The PDK used here is ASAP7 with modified .lib files: the timing, capacitance and power values were changed, while the .lef, .gds and wire RC files are unchanged. All results below are for the modified .lib, and differ from what the original PDK gives.

File: config.mk
export PLATFORM = asap7
export DESIGN_NAME = sfq_clocked_gate_n
export DESIGN_NICKNAME = d
export VERILOG_FILES = /design/src/rtl/sfq_clocked_gate_n.sv
export SDC_FILE = /design/constraint.sdc
export NUM_CORES = 1
export LEC_CHECK = 0
export BUFFER_PORTS_ARGS = -buffer_cell BUFx2_ASAP7_75t_R
export CAP_MARGIN = 5
export CORE_MARGIN = 1
export CORE_UTILIZATION = 52
export CORNER = WC
export CTS_CLUSTER_SIZE = 28
export DETAILED_ROUTE_END_ITERATION = 8
export PLACE_DENSITY = 0.72
export RECOVER_POWER = 25
export SKIP_CTS_REPAIR_TIMING = 1
export SLEW_MARGIN = 30
export SYNTH_ARGS = -nofsm -noshare
export SYNTH_HDL_FRONTEND = slang
export SYNTH_SLANG_ARGS = --single-unit
export TNS_END_PERCENT = 20
export WC_NLDM_LIB_FILES = /design/modified/asap7sc7p5t_AO_RVT_SS_nldm_211120.lib /design/modified/asap7sc7p5t_INVBUF_RVT_SS_nldm_220122.lib /design/modified/asap7sc7p5t_OA_RVT_SS_nldm_211120.lib /design/modified/asap7sc7p5t_SIMPLE_RVT_SS_nldm_211120.lib /design/modified/asap7sc7p5t_SEQ_RVT_SS_nldm_220123.lib
File: constraint.sdc
# times in ps, capacitances in fF
create_clock -name clk -period 920 [get_ports clk]
set_input_delay 0 -clock clk [delete_from_list [all_inputs] [get_ports clk]]
set_output_delay 0 -clock clk [all_outputs]
set_load 5 [all_outputs]
File: src/rtl/sfq_clocked_gate_n.sv
// Cycle-discretised N-input clocked SFQ gate: toggle-coded pulses on din/gclk,
// selectable AND/OR/XOR/NAND evaluation, DELAY-tick output pipeline, timing flags.
module sfq_clocked_gate_n #(
  parameter int N_IN    = 2,
  parameter int MODE    = 0,
  parameter int DELAY   = 9,
  parameter int SETUP   = 3,
  parameter int HOLD    = 1,
  parameter int STARTUP = 4
) (
  input  logic            clk,
  input  logic            rst_n,
  input  logic [N_IN-1:0] din,
  input  logic            gclk,
  output logic            dout,
  output logic [N_IN-1:0] arrived,
  output logic            err_timing,
  output logic            err_dup,
  output logic [15:0]     err_count
);

  localparam logic [4:0]  SETUP_V   = 5'(SETUP);
  localparam logic [4:0]  SETUP_SAT = 5'(SETUP + 1);
  localparam logic [4:0]  HOLD_V    = 5'(HOLD);
  localparam logic [4:0]  HOLD_SAT  = 5'(HOLD + 1);
  localparam logic [15:0] STARTUP_V = 16'(STARTUP);

  function automatic logic eval_gate(input logic [N_IN-1:0] v);
    logic r;
    case (MODE)
      1:       r = |v;
      2:       r = ^v;
      3:       r = ~&v;
      default: r = &v;
    endcase
    return r;
  endfunction

  logic [N_IN-1:0]  din_q;
  logic             gclk_q;
  logic [15:0]      su_cnt;
  logic [4:0]       sc [N_IN];
  logic [4:0]       hc;
  logic [DELAY-1:0] fire_pipe;

  logic [N_IN-1:0]  pulse;
  logic             gpulse;
  logic             active;
  logic             setup_hit;
  logic             hold_hit;
  logic             timing_n;
  logic             dup_n;
  logic             fire_in;

  // Edge detect and violation classification for the current tick
  always_comb begin
    pulse     = din ^ din_q;
    gpulse    = gclk ^ gclk_q;
    active    = (su_cnt == 16'd0);
    setup_hit = |pulse;
    for (int i = 0; i < N_IN; i++) begin
      if (sc[i] <= SETUP_V) setup_hit = 1'b1;
    end
    hold_hit  = (|pulse) && !gpulse && (hc <= HOLD_V);
    timing_n  = active && ((gpulse && setup_hit) || hold_hit);
    dup_n     = active && !gpulse && (|(pulse & arrived));
    fire_in   = active && gpulse && eval_gate(arrived | pulse);
  end

  // State update, evaluation pipeline and output toggle
  always_ff @(posedge clk or negedge rst_n) begin
    if (!rst_n) begin
      din_q      <= '0;
      gclk_q     <= 1'b0;
      su_cnt     <= STARTUP_V;
      arrived    <= '0;
      err_timing <= 1'b0;
      err_dup    <= 1'b0;
      err_count  <= 16'd0;
      fire_pipe  <= '0;
      dout       <= 1'b0;
      hc         <= HOLD_SAT;
      for (int i = 0; i < N_IN; i++) sc[i] <= SETUP_SAT;
    end else begin
      din_q      <= din;
      gclk_q     <= gclk;
      err_timing <= timing_n;
      err_dup    <= dup_n;
      if ((timing_n || dup_n) && (err_count != 16'hFFFF))
        err_count <= err_count + 16'd1;
      fire_pipe[0] <= fire_in;
      for (int s = 1; s < DELAY; s++) fire_pipe[s] <= fire_pipe[s-1];
      dout <= dout ^ fire_pipe[DELAY-1];
      if (!active) begin
        su_cnt <= su_cnt - 16'd1;
      end else begin
        // Same-tick data pulses are consumed by the evaluation, not carried over
        if (gpulse) begin
          arrived <= '0;
          hc      <= 5'd1;
        end else begin
          arrived <= arrived | pulse;
          hc      <= (hc == HOLD_SAT) ? hc : hc + 5'd1;
        end
        for (int i = 0; i < N_IN; i++) begin
          if (pulse[i])
            sc[i] <= 5'd1;
          else if (sc[i] != SETUP_SAT)
            sc[i] <= sc[i] + 5'd1;
        end
      end
    end
  end

endmodule
File: asap7_excerpts/config.mk
# Some lines of asap7/config.mk
# The design's config.mk overrides what is set with ?=.
export DONT_USE_CELLS          = *x1p*_ASAP7* *xp*_ASAP7*
export DONT_USE_CELLS          += SDF* ICG*
export IO_PLACER_H             ?= M4
export IO_PLACER_V             ?= M5
export PLACE_DENSITY ?= 0.60
export MIN_ROUTING_LAYER       ?= M2
export MIN_CLK_ROUTING_LAYER   ?= M4
export MAX_ROUTING_LAYER       ?= M7
File: asap7_excerpts/tech.lef
# Some lines of asap7/lef/asap7_tech_1x_201209.lef
LAYER M1
  TYPE ROUTING ;
  DIRECTION VERTICAL ;
  PITCH 0.036 ;
  WIDTH 0.018 ;
END M1
LAYER M2
  TYPE ROUTING ;
  DIRECTION HORIZONTAL ;
  WIDTH 0.018 ;
  PITCH 0.045 0.036 ;
END M2
LAYER M3
  TYPE ROUTING ;
  DIRECTION VERTICAL ;
  PITCH 0.036 ;
  WIDTH 0.018 ;
END M3
LAYER M4
  TYPE ROUTING ;
  DIRECTION HORIZONTAL ;
  PITCH 0.048 ;
  WIDTH 0.024 ;
END M4
LAYER M5
  TYPE ROUTING ;
  DIRECTION VERTICAL ;
  PITCH 0.048 ;
  WIDTH 0.024 ;
END M5
LAYER M6
  TYPE ROUTING ;
  DIRECTION HORIZONTAL ;
  PITCH 0.064 ;
  WIDTH 0.032 ;
END M6
LAYER M7
  TYPE ROUTING ;
  DIRECTION VERTICAL ;
  PITCH 0.064 ;
  WIDTH 0.032 ;
  TYPE ROUTING ;
  DIRECTION VERTICAL ;
END M7
# Some lines of asap7/lef/asap7sc7p5t_28_R_1x_220121a.lef
SITE asap7sc7p5t
  CLASS CORE ;
  SIZE 0.054 BY 0.270 ;
END asap7sc7p5t
File: asap7_excerpts/setRC.tcl
# Some lines of asap7/setRC.tcl
# Resistance in kohm and capacitance in fF, per um of wire. Final timing uses extracted values instead.
set_layer_rc -layer M2 -resistance 4.62311E-02 -capacitance 1.84542E-01
set_layer_rc -layer M3 -resistance 3.63251E-02 -capacitance 1.53955E-01
set_layer_rc -layer M4 -resistance 2.03083E-02 -capacitance 1.89434E-01
set_layer_rc -layer M5 -resistance 1.93005E-02 -capacitance 1.71593E-01
set_layer_rc -layer M6 -resistance 1.18619E-02 -capacitance 1.76146E-01
set_layer_rc -layer M7 -resistance 1.25311E-02 -capacitance 1.47030E-01
set_wire_rc -signal -resistance 3.23151E-02 -capacitance 1.73323E-01
set_wire_rc -clock -resistance 5.13971E-02 -capacitance 1.44549E-01
File: asap7_excerpts/modified/cells.lib
/* Modified .lib (not the original ASAP7 values) */
/* Excerpt of the modified library that the flow read. Cells: for some kinds of gate, the type with
   the most instances after synthesis of the first run. Some cells of the worst setup path after
   synthesis of the first run are included. Delay tables are given for some arcs of that path, cut
   to the rows and columns near its slews and loads. Of an arc's conditions, only those that set its
   delay on the path are kept. The other tables are samples, cut to their first index points. Units
   and nominal conditions, the same in each file, are given once. Other cells, attributes and tables
   are omitted. */
/* /design/modified/asap7sc7p5t_AO_RVT_SS_nldm_211120.lib (modified) */
library (asap7sc7p5t_AO_RVT_SS_nldm_211120) {
  delay_model : table_lookup;
  capacitive_load_unit (1,ff);
  leakage_power_unit : "1pW";
  time_unit : "1ps";
  voltage_unit : "1V";
  nom_voltage : 0.63;
  lu_table_template (delay_template_7x7_x1) {
    variable_1 : input_net_transition;
    variable_2 : total_output_net_capacitance;
  }
  cell (AO22x1_ASAP7_75t_R) {
    area : 0.13122;
    pin (Y) {
      direction : output;
      function : "(A1 * A2) + (B1 * B2)";
      timing () {
        related_pin : "B2";
        timing_sense : positive_unate;
        timing_type : combinational;
        when : "(!A1 * A2 * B1)";
        cell_rise (delay_template_7x7_x1) {
          index_1 ("160, 320");
          index_2 ("0.72, 1.44");
          values ( \
            "85.4402, 93.6567", \
            "109.65, 118.791" \
          );
        }
      }
    }
    pin (A1) {
      direction : input;
      capacitance : 0.340467;
    }
    pin (A2) {
      direction : input;
      capacitance : 0.373065;
    }
    pin (B1) {
      direction : input;
      capacitance : 0.362414;
    }
    pin (B2) {
      direction : input;
      capacitance : 0.387473;
    }
  }
  cell (AO33x2_ASAP7_75t_R) {
    area : 0.1458;
    pin (Y) {
      direction : output;
      function : "(A1 * A2 * A3) + (B1 * B2 * B3)";
      timing () {
        related_pin : "A2";
        timing_sense : positive_unate;
        timing_type : combinational;
        when : "(A1 * A3 * B1 * B2 * !B3)";
        cell_rise (delay_template_7x7_x1) {
          index_1 ("20, 40");
          index_2 ("2.88, 5.76");
          values ( \
            "74.2265, 90.1145", \
            "81.3019, 97.1785" \
          );
        }
      }
    }
    pin (A1) {
      direction : input;
      capacitance : 0.448015;
    }
    pin (A2) {
      direction : input;
      capacitance : 0.387173;
    }
    pin (A3) {
      direction : input;
      capacitance : 0.4202;
    }
    pin (B1) {
      direction : input;
      capacitance : 0.480347;
    }
    pin (B2) {
      direction : input;
      capacitance : 0.423746;
    }
    pin (B3) {
      direction : input;
      capacitance : 0.44407;
    }
  }
  cell (AOI21x1_ASAP7_75t_R) {
    area : 0.11664;
    leakage_power () {
      value : 1266.14;
    }
    pin (Y) {
      direction : output;
      function : "(!A1 * !B) + (!A2 * !B)";
    }
    pin (A1) {
      direction : input;
      capacitance : 1.00886;
    }
    pin (A2) {
      direction : input;
      capacitance : 0.867645;
    }
    pin (B) {
      direction : input;
      capacitance : 1.04502;
    }
  }
}
/* /design/modified/asap7sc7p5t_INVBUF_RVT_SS_nldm_220122.lib (modified) */
library (asap7sc7p5t_INVBUF_RVT_SS_nldm_211120) {
  lu_table_template (delay_template_7x7_x1) {
    variable_1 : input_net_transition;
    variable_2 : total_output_net_capacitance;
  }
  cell (BUFx12f_ASAP7_75t_R) {
    area : 0.26244;
    pin (Y) {
      direction : output;
      function : "A";
      timing () {
        related_pin : "A";
        timing_sense : positive_unate;
        timing_type : combinational;
        cell_rise (delay_template_7x7_x1) {
          index_1 ("20, 40, 80");
          index_2 ("5.76, 11.52");
          values ( \
            "52.6522, 60.4393", \
            "65.5705, 73.4296", \
            "83.8049, 91.898" \
          );
        }
      }
    }
    pin (A) {
      direction : input;
      capacitance : 1.80591;
    }
  }
  cell (BUFx2_ASAP7_75t_R) {
    area : 0.0729;
    leakage_power () {
      value : 1584.16;
    }
    pin (Y) {
      direction : output;
      function : "A";
    }
    pin (A) {
      direction : input;
      capacitance : 0.420395;
    }
  }
  cell (INVx1_ASAP7_75t_R) {
    area : 0.04374;
    leakage_power () {
      value : 410.152;
    }
    pin (Y) {
      direction : output;
      function : "!A";
      timing () {
        related_pin : "A";
        timing_sense : negative_unate;
        timing_type : combinational;
        cell_rise (delay_template_7x7_x1) {
          index_1 ("80, 160, 320");
          index_2 ("5.76, 11.52");
          values ( \
            "138.255, 210.353", \
            "188.593, 270.176", \
            "255.427, 369.223" \
          );
        }
      }
    }
    pin (A) {
      direction : input;
      capacitance : 0.549828;
    }
  }
}
/* /design/modified/asap7sc7p5t_OA_RVT_SS_nldm_211120.lib (modified) */
library (asap7sc7p5t_OA_RVT_SS_nldm_211120) {
  lu_table_template (delay_template_7x7_x1) {
    variable_1 : input_net_transition;
    variable_2 : total_output_net_capacitance;
  }
  cell (OA21x2_ASAP7_75t_R) {
    area : 0.10206;
    leakage_power () {
      value : 2670.38;
    }
    pin (Y) {
      direction : output;
      function : "(A1 * B) + (A2 * B)";
      timing () {
        related_pin : "A1";
        timing_sense : positive_unate;
        timing_type : combinational;
        cell_rise (delay_template_7x7_x1) {
          index_1 ("5, 10");
          index_2 ("1.44, 2.88, 5.76");
          values ( \
            "33.821, 40.3194, 51.6618", \
            "35.5358, 42.0432, 53.3893" \
          );
        }
      }
    }
    pin (A1) {
      direction : input;
      capacitance : 0.477095;
    }
    pin (A2) {
      direction : input;
      capacitance : 0.504919;
    }
    pin (B) {
      direction : input;
      capacitance : 0.494395;
    }
  }
}
/* /design/modified/asap7sc7p5t_SIMPLE_RVT_SS_nldm_211120.lib (modified) */
library (asap7sc7p5t_SIMPLE_RVT_SS_nldm_211120) {
  lu_table_template (delay_template_7x7_x1) {
    variable_1 : input_net_transition;
    variable_2 : total_output_net_capacitance;
  }
  power_lut_template (power_template_7x7_x1) {
    variable_1 : input_transition_time;
    variable_2 : total_output_net_capacitance;
  }
  cell (AND3x1_ASAP7_75t_R) {
    area : 0.08748;
    leakage_power () {
      value : 1643.5;
    }
    pin (Y) {
      direction : output;
      function : "(A * B * C)";
      timing () {
        related_pin : "B";
        timing_sense : positive_unate;
        timing_type : combinational;
        cell_rise (delay_template_7x7_x1) {
          index_1 ("20, 40");
          index_2 ("0.72, 1.44");
          values ( \
            "59.4046, 68.7454", \
            "66.9059, 76.196" \
          );
        }
      }
      internal_power () {
        related_pin : "C";
        rise_power (power_template_7x7_x1) {
          index_1 ("5, 10");
          index_2 ("0.72, 1.44, 2.88");
          values ( \
            "0.100964, 0.104716, 0.108573", \
            "0.0985542, 0.102223, 0.106077" \
          );
        }
      }
    }
    pin (A) {
      direction : input;
      capacitance : 0.422474;
    }
    pin (B) {
      direction : input;
      capacitance : 0.393572;
    }
    pin (C) {
      direction : input;
      capacitance : 0.392964;
    }
  }
  cell (NAND2x1_ASAP7_75t_R) {
    area : 0.08748;
    leakage_power () {
      value : 560.945;
    }
    pin (Y) {
      direction : output;
      function : "(!A) + (!B)";
      timing () {
        related_pin : "A";
        timing_sense : negative_unate;
        timing_type : combinational;
        cell_rise (delay_template_7x7_x1) {
          index_1 ("5, 10, 20");
          index_2 ("0.72, 1.44, 2.88");
          values ( \
            "16.9077, 22.269, 32.7655", \
            "18.7649, 24.1722, 34.7123", \
            "22.7609, 28.1353, 38.6757" \
          );
        }
      }
    }
    pin (A) {
      direction : input;
      capacitance : 0.647429;
    }
    pin (B) {
      direction : input;
      capacitance : 0.647111;
    }
  }
  cell (NOR2x1_ASAP7_75t_R) {
    area : 0.08748;
    leakage_power () {
      value : 1514.83;
    }
    pin (Y) {
      direction : output;
      function : "(!A * !B)";
      timing () {
        related_pin : "A";
        timing_sense : negative_unate;
        timing_type : combinational;
        cell_rise (delay_template_7x7_x1) {
          index_1 ("5, 10");
          index_2 ("0.72, 1.44, 2.88");
          values ( \
            "17.9887, 23.9873, 35.8536", \
            "20.0941, 26.1372, 38.0523" \
          );
        }
      }
    }
    pin (A) {
      direction : input;
      capacitance : 0.667546;
    }
    pin (B) {
      direction : input;
      capacitance : 0.678514;
    }
  }
  cell (OR3x1_ASAP7_75t_R) {
    area : 0.08748;
    leakage_power () {
      value : 913.322;
    }
    pin (Y) {
      direction : output;
      function : "(A) + (B) + (C)";
      timing () {
        related_pin : "A";
        timing_sense : positive_unate;
        timing_type : combinational;
        cell_rise (delay_template_7x7_x1) {
          index_1 ("5, 10");
          index_2 ("0.72, 1.44");
          values ( \
            "21.5609, 27.023", \
            "23.5155, 29.0045" \
          );
        }
      }
    }
    pin (A) {
      direction : input;
      capacitance : 0.455819;
    }
    pin (B) {
      direction : input;
      capacitance : 0.424049;
    }
    pin (C) {
      direction : input;
      capacitance : 0.424482;
    }
  }
  cell (TIEHIx1_ASAP7_75t_R) {
    area : 0.04374;
    leakage_power () {
      value : 0.857675;
    }
    pin (H) {
      direction : output;
      function : "1";
    }
  }
  cell (XNOR2x1_ASAP7_75t_R) {
    area : 0.17496;
    pin (Y) {
      direction : output;
      function : "(A * B) + (!A * !B)";
      timing () {
        related_pin : "B";
        timing_sense : positive_unate;
        timing_type : combinational;
        when : "A";
        cell_rise (delay_template_7x7_x1) {
          index_1 ("20, 40");
          index_2 ("0.72, 1.44");
          values ( \
            "40.5778, 44.7304", \
            "46.7406, 50.848" \
          );
        }
      }
    }
    pin (A) {
      direction : input;
      capacitance : 1.01696;
    }
    pin (B) {
      direction : input;
      capacitance : 1.0234;
    }
  }
  cell (XNOR2x2_ASAP7_75t_R) {
    area : 0.16038;
    leakage_power () {
      value : 2886.36;
    }
    pin (Y) {
      direction : output;
      function : "(A * B) + (!A * !B)";
      internal_power () {
        related_pin : "B";
        when : "!A";
        rise_power (power_template_7x7_x1) {
          index_1 ("5, 10, 20");
          index_2 ("1.44, 2.88, 5.76");
          values ( \
            "0.527563, 0.53509, 0.542377", \
            "0.522736, 0.530104, 0.537418", \
            "0.517974, 0.525385, 0.532736" \
          );
        }
      }
    }
    pin (A) {
      direction : input;
      capacitance : 0.658599;
    }
    pin (B) {
      direction : input;
      capacitance : 0.626917;
    }
  }
}
/* /design/modified/asap7sc7p5t_SEQ_RVT_SS_nldm_220123.lib (modified) */
library (asap7sc7p5t_SEQ_RVT_SS_nldm_220123) {
  lu_table_template (delay_template_7x7) {
    variable_1 : input_net_transition;
    variable_2 : total_output_net_capacitance;
  }
  power_lut_template (passive_power_template_7x1) {
    variable_1 : input_transition_time;
  }
  cell (DFFASRHQNx1_ASAP7_75t_R) {
    area : 0.37908;
    leakage_power () {
      value : 3123.42;
    }
    pin (QN) {
      direction : output;
      function : "IQN";
      timing () {
        related_pin : "CLK";
        timing_sense : non_unate;
        timing_type : rising_edge;
        cell_fall (delay_template_7x7) {
          index_1 ("5, 10");
          index_2 ("0.72, 1.44, 2.88");
          values ( \
            "159.084, 177.603, 205.71", \
            "162.711, 181.272, 209.385" \
          );
        }
      }
    }
    pin (CLK) {
      direction : input;
      capacitance : 0.394924;
      internal_power () {
        when : "(!D * !RESETN * !SETN * !QN)";
        rise_power (passive_power_template_7x1) {
          index_1 ("5, 10, 20");
          values ( \
            "0.208023, 0.206482, 0.204042" \
          );
        }
      }
    }
    pin (D) {
      direction : input;
      capacitance : 0.480308;
    }
    pin (RESETN) {
      direction : input;
      capacitance : 0.640663;
    }
    pin (SETN) {
      direction : input;
      capacitance : 0.934033;
    }
    ff (IQN,IQNN) {
      clear : "!SETN";
      clocked_on : "CLK";
      next_state : "!D";
      preset : "!RESETN";
    }
  }
}
The following results are with the modified .lib, not the original.
After elaboration in Yosys (flattened, before gate mapping)
Cells that the tools add are included.
Storage, ports and cells
  logic and storage cells: 60
  output and inout port bits: 21
  register bits: 64
  input port bits: 5
Cells by class
  add/subtract/negate cells: 5
  magnitude comparators: 3
  mux-type cells: 9
  equal/unequal tests: 5
  bitwise operators: 5
  reduce and logical (&&, ||, !) cells: 21
Operator list (count)
  2-to-1 mux 5 bit: 6
  adder 16 x 1 -> 16 bit, second input constant: 1
  logical NOT 16 bit: 1
  inequality test 16 bit, second input constant: 1
  subtractor 16 x 1 -> 16 bit, second input constant: 1
  adder 5 x 1 -> 5 bit, second input constant: 3
  <= comparator 5 x 2 -> 1 bit, second input constant: 2
  inequality test 5 x 3 -> 1 bit, second input constant: 2
  logical AND 1 bit: 9
  AND reduction 2 bit: 4
  equality test 5 x 2 -> 1 bit, second input constant: 1
  <= comparator 5 x 1 -> 1 bit, second input constant: 1
  nonzero test 2 bit: 2
  OR reduction 2 bit: 2
  AND 2 bit: 1
  logical OR 1 bit: 2
  2-to-1 mux 1 bit: 2
  2-to-1 mux 2 bit: 1
  inequality test 2 bit, second input constant: 1
  OR 2 bit: 1
  XOR 1 bit: 2
  XOR 2 bit: 1
  logical NOT 1 bit: 1

Longest topological paths before layout
Gate-level depths: netlist of the first run.
  depth in word-level cells: 9
  depth in mapped cells: 7
  mapped depth without buffers: 5

Least setup slack after synthesis of the first run
No wires, ideal clock.
  path kind: register to register
  start point: register arrived[1]
  end point: register err_count[5]
  required time: 833.1 ps
  stages on the path, launching flop included: 7
  library setup time: 86.9 ps
  data arrival time: 693.4 ps
  clock period less this slack: 780.3 ps
  path slack: 139.7 ps
  buffers on the path: 1
  path through: DFFASRHQNx1 -> INVx1 -> AO22x1 -> AO33x2 -> BUFx12f -> AND3x1 -> XNOR2x1
On the way
  word-level cells in the longest chain between the ends: 5
RTL lines
  from (decl): RTL line 16  | output logic [N_IN-1:0] arrived,
  from (signal assigned): RTL line 102  | arrived <= arrived | pulse;
  AND 2 bit: RTL line 66  | dup_n = active && !gpulse && (|(pulse & arrived));
  OR reduction 2 bit: RTL line 66
  logical AND 1 bit: RTL line 66
  logical OR 1 bit: RTL line 89  | if ((timing_n || dup_n) && (err_count != 16'hFFFF))
  logical AND 1 bit: RTL line 89
  to (signal assigned): RTL line 90  | err_count <= err_count + 16'd1;
  to (decl): RTL line 19  | output logic [15:0] err_count
No other way between the ends.
A chain may end at the register's enable or synchronous reset.

Worst setup path after layout of the first run
  start point: register su_cnt[1]
  end point: register hc[4]
On the way
  word-level cells in the longest chain between the ends: 2
RTL lines
  from (decl): RTL line 41  | logic [15:0] su_cnt;
  from (signal assigned): RTL line 95  | su_cnt <= su_cnt - 16'd1;
  logical NOT 16 bit: RTL line 59  | active = (su_cnt == 16'd0);
  AND reduction 2 bit (no source line)
  to (signal assigned): RTL line 103  | hc <= (hc == HOLD_SAT) ? hc : hc + 5'd1;
  to (decl): RTL line 43  | logic [4:0] hc;
No other way between the ends.

Use of the excerpt's cells after synthesis of the first run
Cells by type
  DFFASRHQNx1: count 64, total area 24.261 um2
  INVx1: count 43, total area 1.881 um2
  AND3x1: count 23, total area 2.012 um2
  XNOR2x2: count 21, total area 3.368 um2
  AOI21x1: count 11, total area 1.283 um2
  OR3x1: count 9, total area 0.787 um2
  NAND2x1: count 8, total area 0.700 um2
  NOR2x1: count 8, total area 0.700 um2
  XNOR2x1: count 7, total area 1.225 um2
  OA21x2: count 5, total area 0.510 um2
  BUFx2: count 4, total area 0.292 um2
  AO33x2: count 2, total area 0.292 um2
  BUFx12f: count 1, total area 0.262 um2
  AO22x1: count 1, total area 0.131 um2
  TIEHIx1: count 1, total area 0.044 um2
  other types (19): count 83, total area 9.681 um2
  total: count 291, total area 47.429 um2

Cell delays on the worst setup path before layout of the first run
No wires, ideal clock.
Start of the path
  path kind: register to register
  launch clock arrival: 0.0 ps
Arc by arc
  DFFASRHQNx1: pins CLK->QN, edge in and out rise->fall, input slew 0.0 ps, fanout 2, load capacitance 1.57 fF, arc delay 176.4 ps
  INVx1: pins A->Y, edge in and out fall->rise, input slew 91.5 ps, fanout 3, load capacitance 5.90 fF, arc delay 147.3 ps
  AO22x1: pins B2->Y, edge in and out rise->rise, input slew 197.0 ps, fanout 2, load capacitance 0.78 fF, arc delay 91.7 ps
  AO33x2: pins A2->Y, edge in and out rise->rise, input slew 35.7 ps, fanout 8, load capacitance 4.55 fF, arc delay 89.0 ps
  BUFx12f: pins A->Y, edge in and out rise->rise, input slew 63.2 ps, fanout 10, load capacitance 5.66 fF, arc delay 76.0 ps
  AND3x1: pins B->Y, edge in and out rise->rise, input slew 31.6 ps, fanout 1, load capacitance 1.02 fF, arc delay 67.6 ps
  XNOR2x1: pins B->Y, edge in and out rise->rise, input slew 39.8 ps, fanout 1, load capacitance 0.48 fF, arc delay 45.3 ps
End of the path
  data arrival time: 693.4 ps
  required time: 833.1 ps
  path slack: 139.7 ps

The following results are with the modified .lib, not the original.
==> results of run 1 <==
## through the flow
step                      setup WS (ps)  cells  power [W]
after floorplan                     140    354   0.000142
after global placement              150    441   0.000155
after detailed placement            134    441   0.000156
after CTS                           110    457   0.000193
after global routing               87.9    480   0.000201
final                               107    480   0.000193
## layout by cell type (no fill, tap or decap), types with 3 or more instances in the layout
cell	synthesis	final
NOR2x1	8	8
OR4x1	4	4
AND2x4	3	3
AOI21x1	11	11
OR2x2	8	8
XNOR2x2	21	21
XOR2x2	6	6
AND4x1	21	21
INVx1	43	43
OR3x1	9	9
DFFASRHQNx1	64	64
AO21x1	9	9
AND3x1	23	23
NAND2x1	8	8
OAI21x1	3	3
AND2x2	7	7
BUFx2	4	56
TIEHIx1	1	64
XNOR2x1	7	7
OR5x1	6	6
OA21x2	5	5
## routing by layer
metal,global-route usage (%),routed length (um),vias up
M1,-,-,1136
M2,15.7,290,1678
M3,13.8,372,136
M4,1.87,60,21
M5,2.34,14,0
M6,0,0,0
M7,0,0,-
## critical path, stage by stage, from the launching register on
cell and delay, ps:
DFFASRHQNx1 251, AND5x2 132, AND4x1 96, BUFx6f 83
AND5x2 106, XNOR2x1 47, AND2x4 59
## power groups by stage
| stage | Clock (W) | Combinational [W] | Sequential [W] |
|---|---|---|---|
| global route | 0.0000402 | 0.0000803 | 0.0000802 |
| finish | 0.0000372 | 0.0000765 | 0.0000789 |
| global placement | 0 | 0.0000749 | 0.0000799 |
| detailed placement | 0 | 0.0000755 | 0.0000803 |
| floorplan | 0 | 0.0000635 | 0.0000780 |
| CTS | 0.0000381 | 0.0000757 | 0.0000790 |
## cell type report
type,count,area (um^2),area share (%)
tap,70,2.04,3.63
timing repair buffer,50,3.91,6.94
sequential,64,24.3,43.1
clock buffer,10,0.773,1.37
clock inverter,6,0.525,0.933
inverter,43,1.88,3.34
multi-input combinational,173,20.1,35.7
tie,64,2.80,4.98
## logic make-up (layout without fill, tap and decap cells)
family,count (synthesis),after routing
AO/OA/AOI/OAI,38,38
XOR/XNOR,34,34
buffers and inverters,53,109
flip-flops,64,64
other,1,64
AND/OR/NAND/NOR,101,101
## sequential cells by signal, summed over array words and instances (netlist names)
register / count
arrived: 2
din_q: 2
dout: 1
err_count: 16
err_dup: 1
err_timing: 1
fire_pipe: 9
gclk_q: 1
hc: 5
sc: 10
su_cnt: 16
## path summary, 6_finish.rpt
check / from / to
max in group asynchronous: rst_n / sc[7]$_DFFE_PN1P_
setup / recovery: su_cnt[1]$_DFFE_PN0N_ / hc[4]$_DFFE_PN0P_
min in group clk: gclk / gclk_q$_DFF_PN0_
setup reg to reg: su_cnt[1]$_DFFE_PN0N_ / hc[4]$_DFFE_PN0P_
hold / removal: rst_n / su_cnt[2]$_DFFE_PN1N_
hold reg to reg: fire_pipe[1]$_DFF_PN0_ / fire_pipe[2]$_DFF_PN0_
==> impl_results.md, run 1 <==
- RSZ-0062 raised after global routing: false
- Tcrit/Tclk final: 88.4%
- Worst setup SP type: flop
- Max Slew Vio Count: 0
- PortBufs: 25
- Reg clk slew, reported paths: 100 ps
- CTS Sinks: 64
- Slew at the pin closest to its max-slew limit: 315 ps
- RePlAce Congestion: 0.500
- Routed WL: 737 um
- Synthesis warning total: 1
- Status: finished clean
- Switch Pwr: 0.0000726 W
- Hold Path Class: input port to asynchronous set/reset pin
- Mapped Cells: 291
- Worst vdd ir: 0.00143 V
- Maximum number of pins on one net before global-route repair: 40
- TritonCTS clock tree: done
- Die ar.: 133 um^2
- GR Util All Layers: 6.87%
- Register area share after synthesis: 51.2%
- Chip Width: 11.6 um
- DR WL/cell: 1.54 um
- Share of cells above drive strength 1: 30.2%
- CP required: 1080 ps
- Vias in the first global route: 2,704
- Synth unique cells: 34
- Clock skew: 20.2 ps
- Post-synth top cells: DFFASRHQNx1 (64), INVx1 (43), AND3x1 (23)
- Worst slew margin: 1.48%
- R2R depth: 6
- Max-cap violations: 0
- Die Ht: 11.6 um
- Reg power frac: 40.9%
- Average size of a mapped cell: 0.163 um^2
- Fill count: 501
- Placement Cell Area: 53.2 um^2
- Synthesized flop and latch total: 64
- Logic gate share of total power: 39.7%
- Drt first pass iters: 2
- Synth Cell Area: 47.4 um^2
- Setup Viol. Count Final: 0
- Hold Worst Slack: 13.9 ps
- Antenna cells: 0
- Largest family of logic cells by synthesized area: simple AND/OR/NAND/NOR gates
- Maximum operating frequency: 1230 MHz
- Grt ovf: 0
- Antenna viol nets, final: 0
- Ports: 26
- Int Pwr: 0.000120 W
- Layout area overhead: 18.6%
- Sw Ratio: 37.7%
- Fin Setup TNS: 0 ps
- Top cell type's share of synthesized area: 51.2%
- DRC Markers: 0
- P per Cell Area: 3420 nW/um^2
- Post-synth ARST share: 100%
- Core ar.: 89.8 um^2
- Nets: 410
- Post-Route Utilization: 62.6%
- Num CTS Buffers: 9
- Post-DP HPWL: 531 um
- Area share of xor/xnor cells in the synthesized design: 11.7%
- DRT iter0 DRCs: 64
- Root Driver: BUFx2
- Post-synth top area cell: DFFASRHQNx1
- Leakage power: 480 nW
- CP arrival: 973 ps
- Final Hold Fails: 0
- Initial Utilization: 52.8%
- Synth top area cells: DFFASRHQNx1 (51%), XNOR2x2 (7.1%), AND4x1 (4.5%), AND3x1 (4.2%), INVx1 (4.0%)
- Via-to-Cell Ratio: 6.19
- Critical Path Sink Type: flop
- Post-synthesis adder-cell area fraction: 0%
- Most frequent cell after synthesis: DFFASRHQNx1
- Global-route wire length before repair: 1.21 mm
- Worst-path maximum fanout: 10
- Finished Cell Area: 56.3 um^2
- Clock share of power: 19.3%
- Tmin final: 813 ps
- Post-synthesis compound-gate area fraction: 9.41%
- FF-to-FF setup slack: 107 ps
- Main synth FF type: DFFASRHQNx1
- Worst-case clock buffer depth: 2
- Rows: 35
- Crit Path Class: flop to flop
- H-tree depth: 3
- Skew-Pair Late Insertion Delay: 201 ps
- DR vias: 2,971
- Simple-gate share of the synthesized area: 21.2%
Power figures use the tool's default switching activity.
==> run 2: changes to the inputs <==
MAX_ROUTING_LAYER = M5   (was unset)
The following results are with the modified .lib, not the original.
==> impl_results.md, run 2 (synthesis results as in run 1) <==
- Grt ovf: 0 (unchanged)
- DRT iter0 DRCs: 63 (-1.6%)
- CTS Sinks: 64 (unchanged)
- Share of cells above drive strength 1: 30.2% (unchanged)
- Most common cell on crit path: AND4x1
- Layout area overhead: 18.6% (unchanged)
- Placed cell count: 441 (unchanged)
- CP cell instances: AND4x1, AND4x1, BUFx6f, AND5x2, XNOR2x1, AND2x4
- Most Used Layer, Global Route: M2
- Placement Cell Area: 53.2 um^2 (unchanged)
- R2R depth: 6 (unchanged)
- Failing checks: slew limit
- Clock skew: 18.9 ps (-1.23 ps)
- Leakage power: 480 nW (about the same)
- Critical Path Sink Type: flop
- TritonCTS clock tree: done
- Maximum number of pins on one net before global-route repair: 40 (unchanged)
- Fin Setup TNS: 0 ps (unchanged)
- Max Slew Vio Count: 27 (+27)
- GR Util All Layers: 9.12% (+2.3 points)
- Critical R2R Launch: su_cnt[8]$_DFFE_PN0N_
- Initial Utilization: 52.8% (unchanged)
- CP max-delay cell: DFFASRHQNx1
- Max-cap violations: 0 (unchanged)
- DR WL/cell: 1.55 um (+0.95%)
- Finished Cell Area: 56.3 um^2 (unchanged)
- Post-route insts no fill: 480 (unchanged)
- Crit-path max cell delay: 250 ps (-2 ps)
- P per Cell Area: 3410 nW/um^2 (-0.28%)
- Setup Viol. Count Final: 0 (unchanged)
- Antenna viol nets, final: 0 (unchanged)
- Crit Path Class: flop to flop
- Fill count: 474 (-5.4%)
- Worst slew margin: -0.819% (-2.3 points)
- Core ar.: 89.8 um^2 (unchanged)
- Ports: 26 (unchanged)
- Post-DP HPWL: 532 um (+0.11%)
- PortBufs: 25 (unchanged)
- RePlAce Congestion: 0.522 (+4.3%)
- Die ar.: 133 um^2 (unchanged)
- Worst-path maximum fanout: 10 (unchanged)
- Global-route wire length before repair: 1.23 mm (+1.2%)
- Final Hold Fails: 0 (unchanged)
- Worst-case clock buffer depth: 2 (unchanged)
- Drt first pass iters: 4 (+2)
- Die Ht: 11.6 um (unchanged)
- Reg clk slew, reported paths: 101 ps (about the same)
- CP required: 1081 ps (about the same)
- Global routing usage on M2: 16.0% (+0.30 points)
- Routed WL: 744 um (+0.95%)
- RSZ-0062 raised after global routing: false
- Num CTS Buffers: 9 (unchanged)
- Nets: 410 (unchanged)
- Worst setup SP type: flop
- Antenna cells: 0 (unchanged)
- Skew-Pair Late Insertion Delay: 202 ps (+2 ps)
- Status: finished, violations left
- M3 usage: 14.2% (+0.39 points)
- H-tree depth: 3 (unchanged)
- DRC Markers: 0 (unchanged)
- CP arrival: 969 ps (-4 ps)
- Most frequent cells in the layout: DFFASRHQNx1 (64), TIEHIx1 (64), BUFx2 (57)
- DR vias: 2,977 (+0.20%)
- Tmin final: 808 ps (-4.94 ps)
- Slew at the pin closest to its max-slew limit: 323 ps (+7.36 ps)
- Vias in the first global route: 2,674 (-1.1%)
- Maximum operating frequency: 1240 MHz (+0.61%)
- Tcrit/Tclk final: 87.9% (-0.54 points)
- Via-to-Cell Ratio: 6.20 (+0.20%)
- Hold Path Class: input port to asynchronous set/reset pin
- Rows: 35 (unchanged)
- M4 Use GR: 1.69% (-0.18 points)
- Root Driver: BUFx2
- Chip Width: 11.6 um (unchanged)
- Worst vdd ir: 0.00167 V (+16%)
- R2R Path End: hc[4]$_DFFE_PN0P_
- FF-to-FF setup slack: 112 ps (+5 ps)
- Biggest regs: err_count (16), su_cnt (16), sc (10)
run 2: cell count changes in the layout (fill, tap and decap cells not counted):
cell,delta
BUFx12,-1
BUFx12f,+1
BUFx2,+1
BUFx4f,-1
INVx3,-1
INVx4,+1
run 2: worst max-delay path, delay by kind of cell (launching register included):
kind | cells | cell delay, ps
AND/OR/NAND/NOR | 4 | 387
XOR/XNOR | 1 | 47
flip-flops | 1 | 250
buffers and inverters | 1 | 83
run 2: how the worst max path moves through the flow:
| stage | endpoint | start | slack [ps] |
|---|---|---|---|
| 2_1_floorplan | err_count[5]$_DFFE_PN0P_ | arrived[1]$_DFFE_PN0P_ | 140 |
| 3_3_place_gp | hc[4]$_DFFE_PN0P_ | su_cnt[1]$_DFFE_PN0N_ | 150 |
| 3_5_place_dp | hc[4]$_DFFE_PN0P_ | su_cnt[1]$_DFFE_PN0N_ | 136 |
| 4_1_cts | hc[4]$_DFFE_PN0P_ | su_cnt[1]$_DFFE_PN0N_ | 111 |
| 5_1_grt | hc[4]$_DFFE_PN0P_ | su_cnt[8]$_DFFE_PN0N_ | 88 |
| 6_report | hc[4]$_DFFE_PN0P_ | su_cnt[8]$_DFFE_PN0N_ | 112 |
run 2: power breakdown:
group	internal, W	switching (W)	total, W
Clock	0.0000134	0.0000232	0.0000366
Combinational	0.0000389	0.0000376	0.0000769
Sequential	0.0000666	0.0000119	0.0000786
run 2: area by class of cell:
class | count | area [um^2] | share of cell area (%)
Clock buffer | 10 | 0.729 | 1.30
Clock inverter | 6 | 0.539 | 0.959
Inverter | 43 | 1.88 | 3.34
Multi-Input combinational cell | 173 | 20.1 | 35.7
Sequential cell | 64 | 24.3 | 43.1
Tap cell | 70 | 2.04 | 3.63
Tie cell | 64 | 2.80 | 4.98
Timing Repair Buffer | 50 | 3.94 | 7.00
run 2: per-layer routing:
metal	routed length [um]	vias up
M7	0	-
M5	17	0
M4	59	21
M1	-	1137
M2	286	1686
M3	381	133
M6	0	0
run 2: through the flow:
| stage | util, % | setup WS [ps] | total power [W] | hold WS (ps) |
|---|---|---|---|---|
| final | 62.6 | 112 | 0.000192 | 10.1 |
| after global routing | 62.6 | 88.0 | 0.000200 | -0.349 |
| after CTS | 60.7 | 111 | 0.000192 | -235 |
| after detailed placement | 59.3 | 136 | 0.000156 | 28.1 |
| after global placement | 59.3 | 150 | 0.000155 | 27.3 |
| after floorplan | - | 140 | 0.000142 | -84.8 |
==> run 3: changes to the inputs <==
ABC_CLOCK_PERIOD_IN_PS = 920   (was unset)
CORE_UTILIZATION = 49   (was 52)
HOLD_SLACK_MARGIN = 2.0   (was unset)
PLACE_DENSITY = 0.69   (was 0.72)
The following results are with the modified .lib, not the original.
==> impl_results.md, run 3 (synthesis results as in run 1) <==
- CP cell instances: AND5x2, AND4x1, BUFx6f, AND5x2, XNOR2x1, AND2x4
- GR Util All Layers: 8.57% (-0.55 points)
- Worst-case clock buffer depth: 2 (unchanged)
- Leakage power: 476 nW (-0.87%)
- PortBufs: 25 (unchanged)
- Critical R2R Launch: su_cnt[1]$_DFFE_PN0N_
- Nets: 407 (-0.73%)
- Hold Worst Slack: 68.2 ps (+58.1 ps)
- Worst setup SP type: flop
- DRC Markers: 0 (unchanged)
- Core ar.: 95.0 um^2 (+5.8%)
- Fill count: 497 (+4.9%)
- Max Slew Vio Count: 36 (+33%)
- DRT M2 WL: 294 um (+2.8%)
- DRT iter0 DRCs: 43 (-32%)
- Reg power frac: 40.8% (about the same)
- Crit Path Class: flop to flop
- DR top layer: M5
- Hold wc startpoint: gclk
- Ports: 26 (unchanged)
- Tmin final: 820 ps (+11.2 ps)
- Rows: 36 (+2.9%)
- Share of cells above drive strength 1: 29.7% (-0.51 points)
- M3 wire len: 366 um (-3.9%)
- Crit-path max cell delay: 250 ps (about the same)
- Initial Utilization: 49.9% (-2.9 points)
- Antenna viol nets, final: 0 (unchanged)
- Vias in the first global route: 2,620 (-2.0%)
- Worst-path maximum fanout: 10 (unchanged)
- Die Ht: 11.8 um (+2.5%)
- Post-DP HPWL: 525 um (-1.3%)
- Hold Path Class: input port to flop
- CP arrival: 975 ps (+6 ps)
- Global-route wire length before repair: 1.19 mm (-2.6%)
- Chip Width: 11.8 um (+2.5%)
- Skew-Pair Late Insertion Delay: 199 ps (-3 ps)
- Routed WL: 734 um (-1.3%)
- TritonCTS clock tree: done
- Critical Path Sink Type: flop
- Slew at the pin closest to its max-slew limit: 444 ps (+121 ps)
- Failing checks: slew limit
- Switch Pwr: 0.0000728 W (+0.23%)
- Drt first pass iters: 3 (-1)
- Worst slew margin: -38.8% (-38 points)
- DR vias: 2,942 (-1.2%)
- Num CTS Buffers: 9 (unchanged)
- Maximum number of pins on one net before global-route repair: 36 (-10%)
- P per Cell Area: 3440 nW/um^2 (+0.72%)
- Max-cap violations: 0 (unchanged)
- Sw Ratio: 37.8% (about the same)
- Die ar.: 140 um^2 (+5.0%)
- Cell family with most CP delay: simple AND/OR/NAND/NOR gates
- Antenna cells: 0 (unchanged)
- Root Driver: BUFx2
- Tcrit/Tclk final: 89.1% (+1.2 points)
- CP required: 1075 ps (-6 ps)
- Crit path buf inv count: 1 (unchanged)
- Fin Setup TNS: 0 ps (unchanged)
- Reg clk slew, reported paths: 107 ps (+6 ps)
- Worst vdd ir: 0.00165 V (-1.1%)
- Design Power: 0.000193 W (+0.28%)
- RePlAce Congestion: 0.543 (+4.2%)
- Biggest regs: err_count (16), su_cnt (16), sc (10)
- DR WL/cell: 1.53 um (-1.1%)
- Clock share of power: 19.4% (+0.3 points)
- Setup Viol. Count Final: 0 (unchanged)
- Maximum operating frequency: 1220 MHz (-1.4%)
- Final Hold Fails: 0 (unchanged)
- Status: finished, violations left
- Most common cell on crit path: AND5x2
- CP startpoint: su_cnt[1]$_DFFE_PN0N_
- Clock skew: 22.1 ps (+3.14 ps)
- Logic gate share of total power: 39.9% (about the same)
- Most frequent cells in the layout: DFFASRHQNx1 (64), TIEHIx1 (64), BUFx2 (53)
- CTS Sinks: 64 (unchanged)
- Int Pwr: 0.000119 W (+0.32%)
- Grt ovf: 0 (unchanged)
- H-tree depth: 3 (unchanged)
- Layout area overhead: 18.1%
- M4 wire length: 57 um (-3.4%)
- RSZ-0062 raised after global routing: false
- Via-to-Cell Ratio: 6.14 (-0.97%)
- CP max-delay cell: DFFASRHQNx1
run 3: final timing paths:
kind                                     endpoint  cells past startpoint  slack, ps
setup / recovery                hc[4]$_DFFE_PN0P_                      6        100
hold / removal                   gclk_q$_DFF_PN0_                      6         68
setup reg to reg                hc[4]$_DFFE_PN0P_                      6        100
hold reg to reg            fire_pipe[4]$_DFF_PN0_                      1        128
max in group asynchronous  fire_pipe[1]$_DFF_PN0_                      7        454
min in group asynchronous   su_cnt[8]$_DFFE_PN0N_                      6         96
run 3: area by class of cell:
| type | instances | area (um^2) | area share (%) |
|---|---|---|---|
| multi-input cells | 173 | 20.1 | 35.8 |
| inverters | 43 | 1.88 | 3.36 |
| clock inverters | 6 | 0.525 | 0.937 |
| tie cells | 64 | 2.80 | 5.00 |
| flip-flops and latches | 64 | 24.3 | 43.3 |
| clock buffers | 10 | 0.773 | 1.38 |
| repair buffers | 47 | 3.60 | 6.43 |
| well taps | 72 | 2.10 | 3.75 |
run 3: through the flow:
step | setup slack [ps] | utilization, % | instances | instance area [um^2]
6_report | 100 | 59.0 | 479 | 56.0
5_1_grt | 88.1 | 59.0 | 479 | 56.0
4_1_cts | 105 | 57.4 | 459 | 54.6
3_5_place_dp | 136 | 56.1 | 443 | 53.3
3_3_place_gp | 149 | 56.1 | 443 | 53.3
2_1_floorplan | 140 | - | 354 | 50.2
run 3: tightest hold or removal path: cells and delay by family:
kind     cells  cell delay [ps]
buf+inv      6              347
run 3: power groups by stage:
stage               combinational (W)  sequential (W)   clock, W
finish                      0.0000768       0.0000786  0.0000373
global route                0.0000803       0.0000801  0.0000402
CTS                         0.0000761       0.0000788  0.0000381
detailed placement          0.0000758       0.0000801          0
global placement            0.0000750       0.0000799          0
floorplan                   0.0000635       0.0000780          0
run 3: routing by layer:
| metal | global-route usage [%] | vias to the layer above |
|---|---|---|
| M7 | - | - |
| M6 | - | 0 |
| M5 | 2.11 | 0 |
| M4 | 1.66 | 20 |
| M3 | 12.9 | 127 |
| M2 | 15.6 | 1662 |
| M1 | - | 1133 |
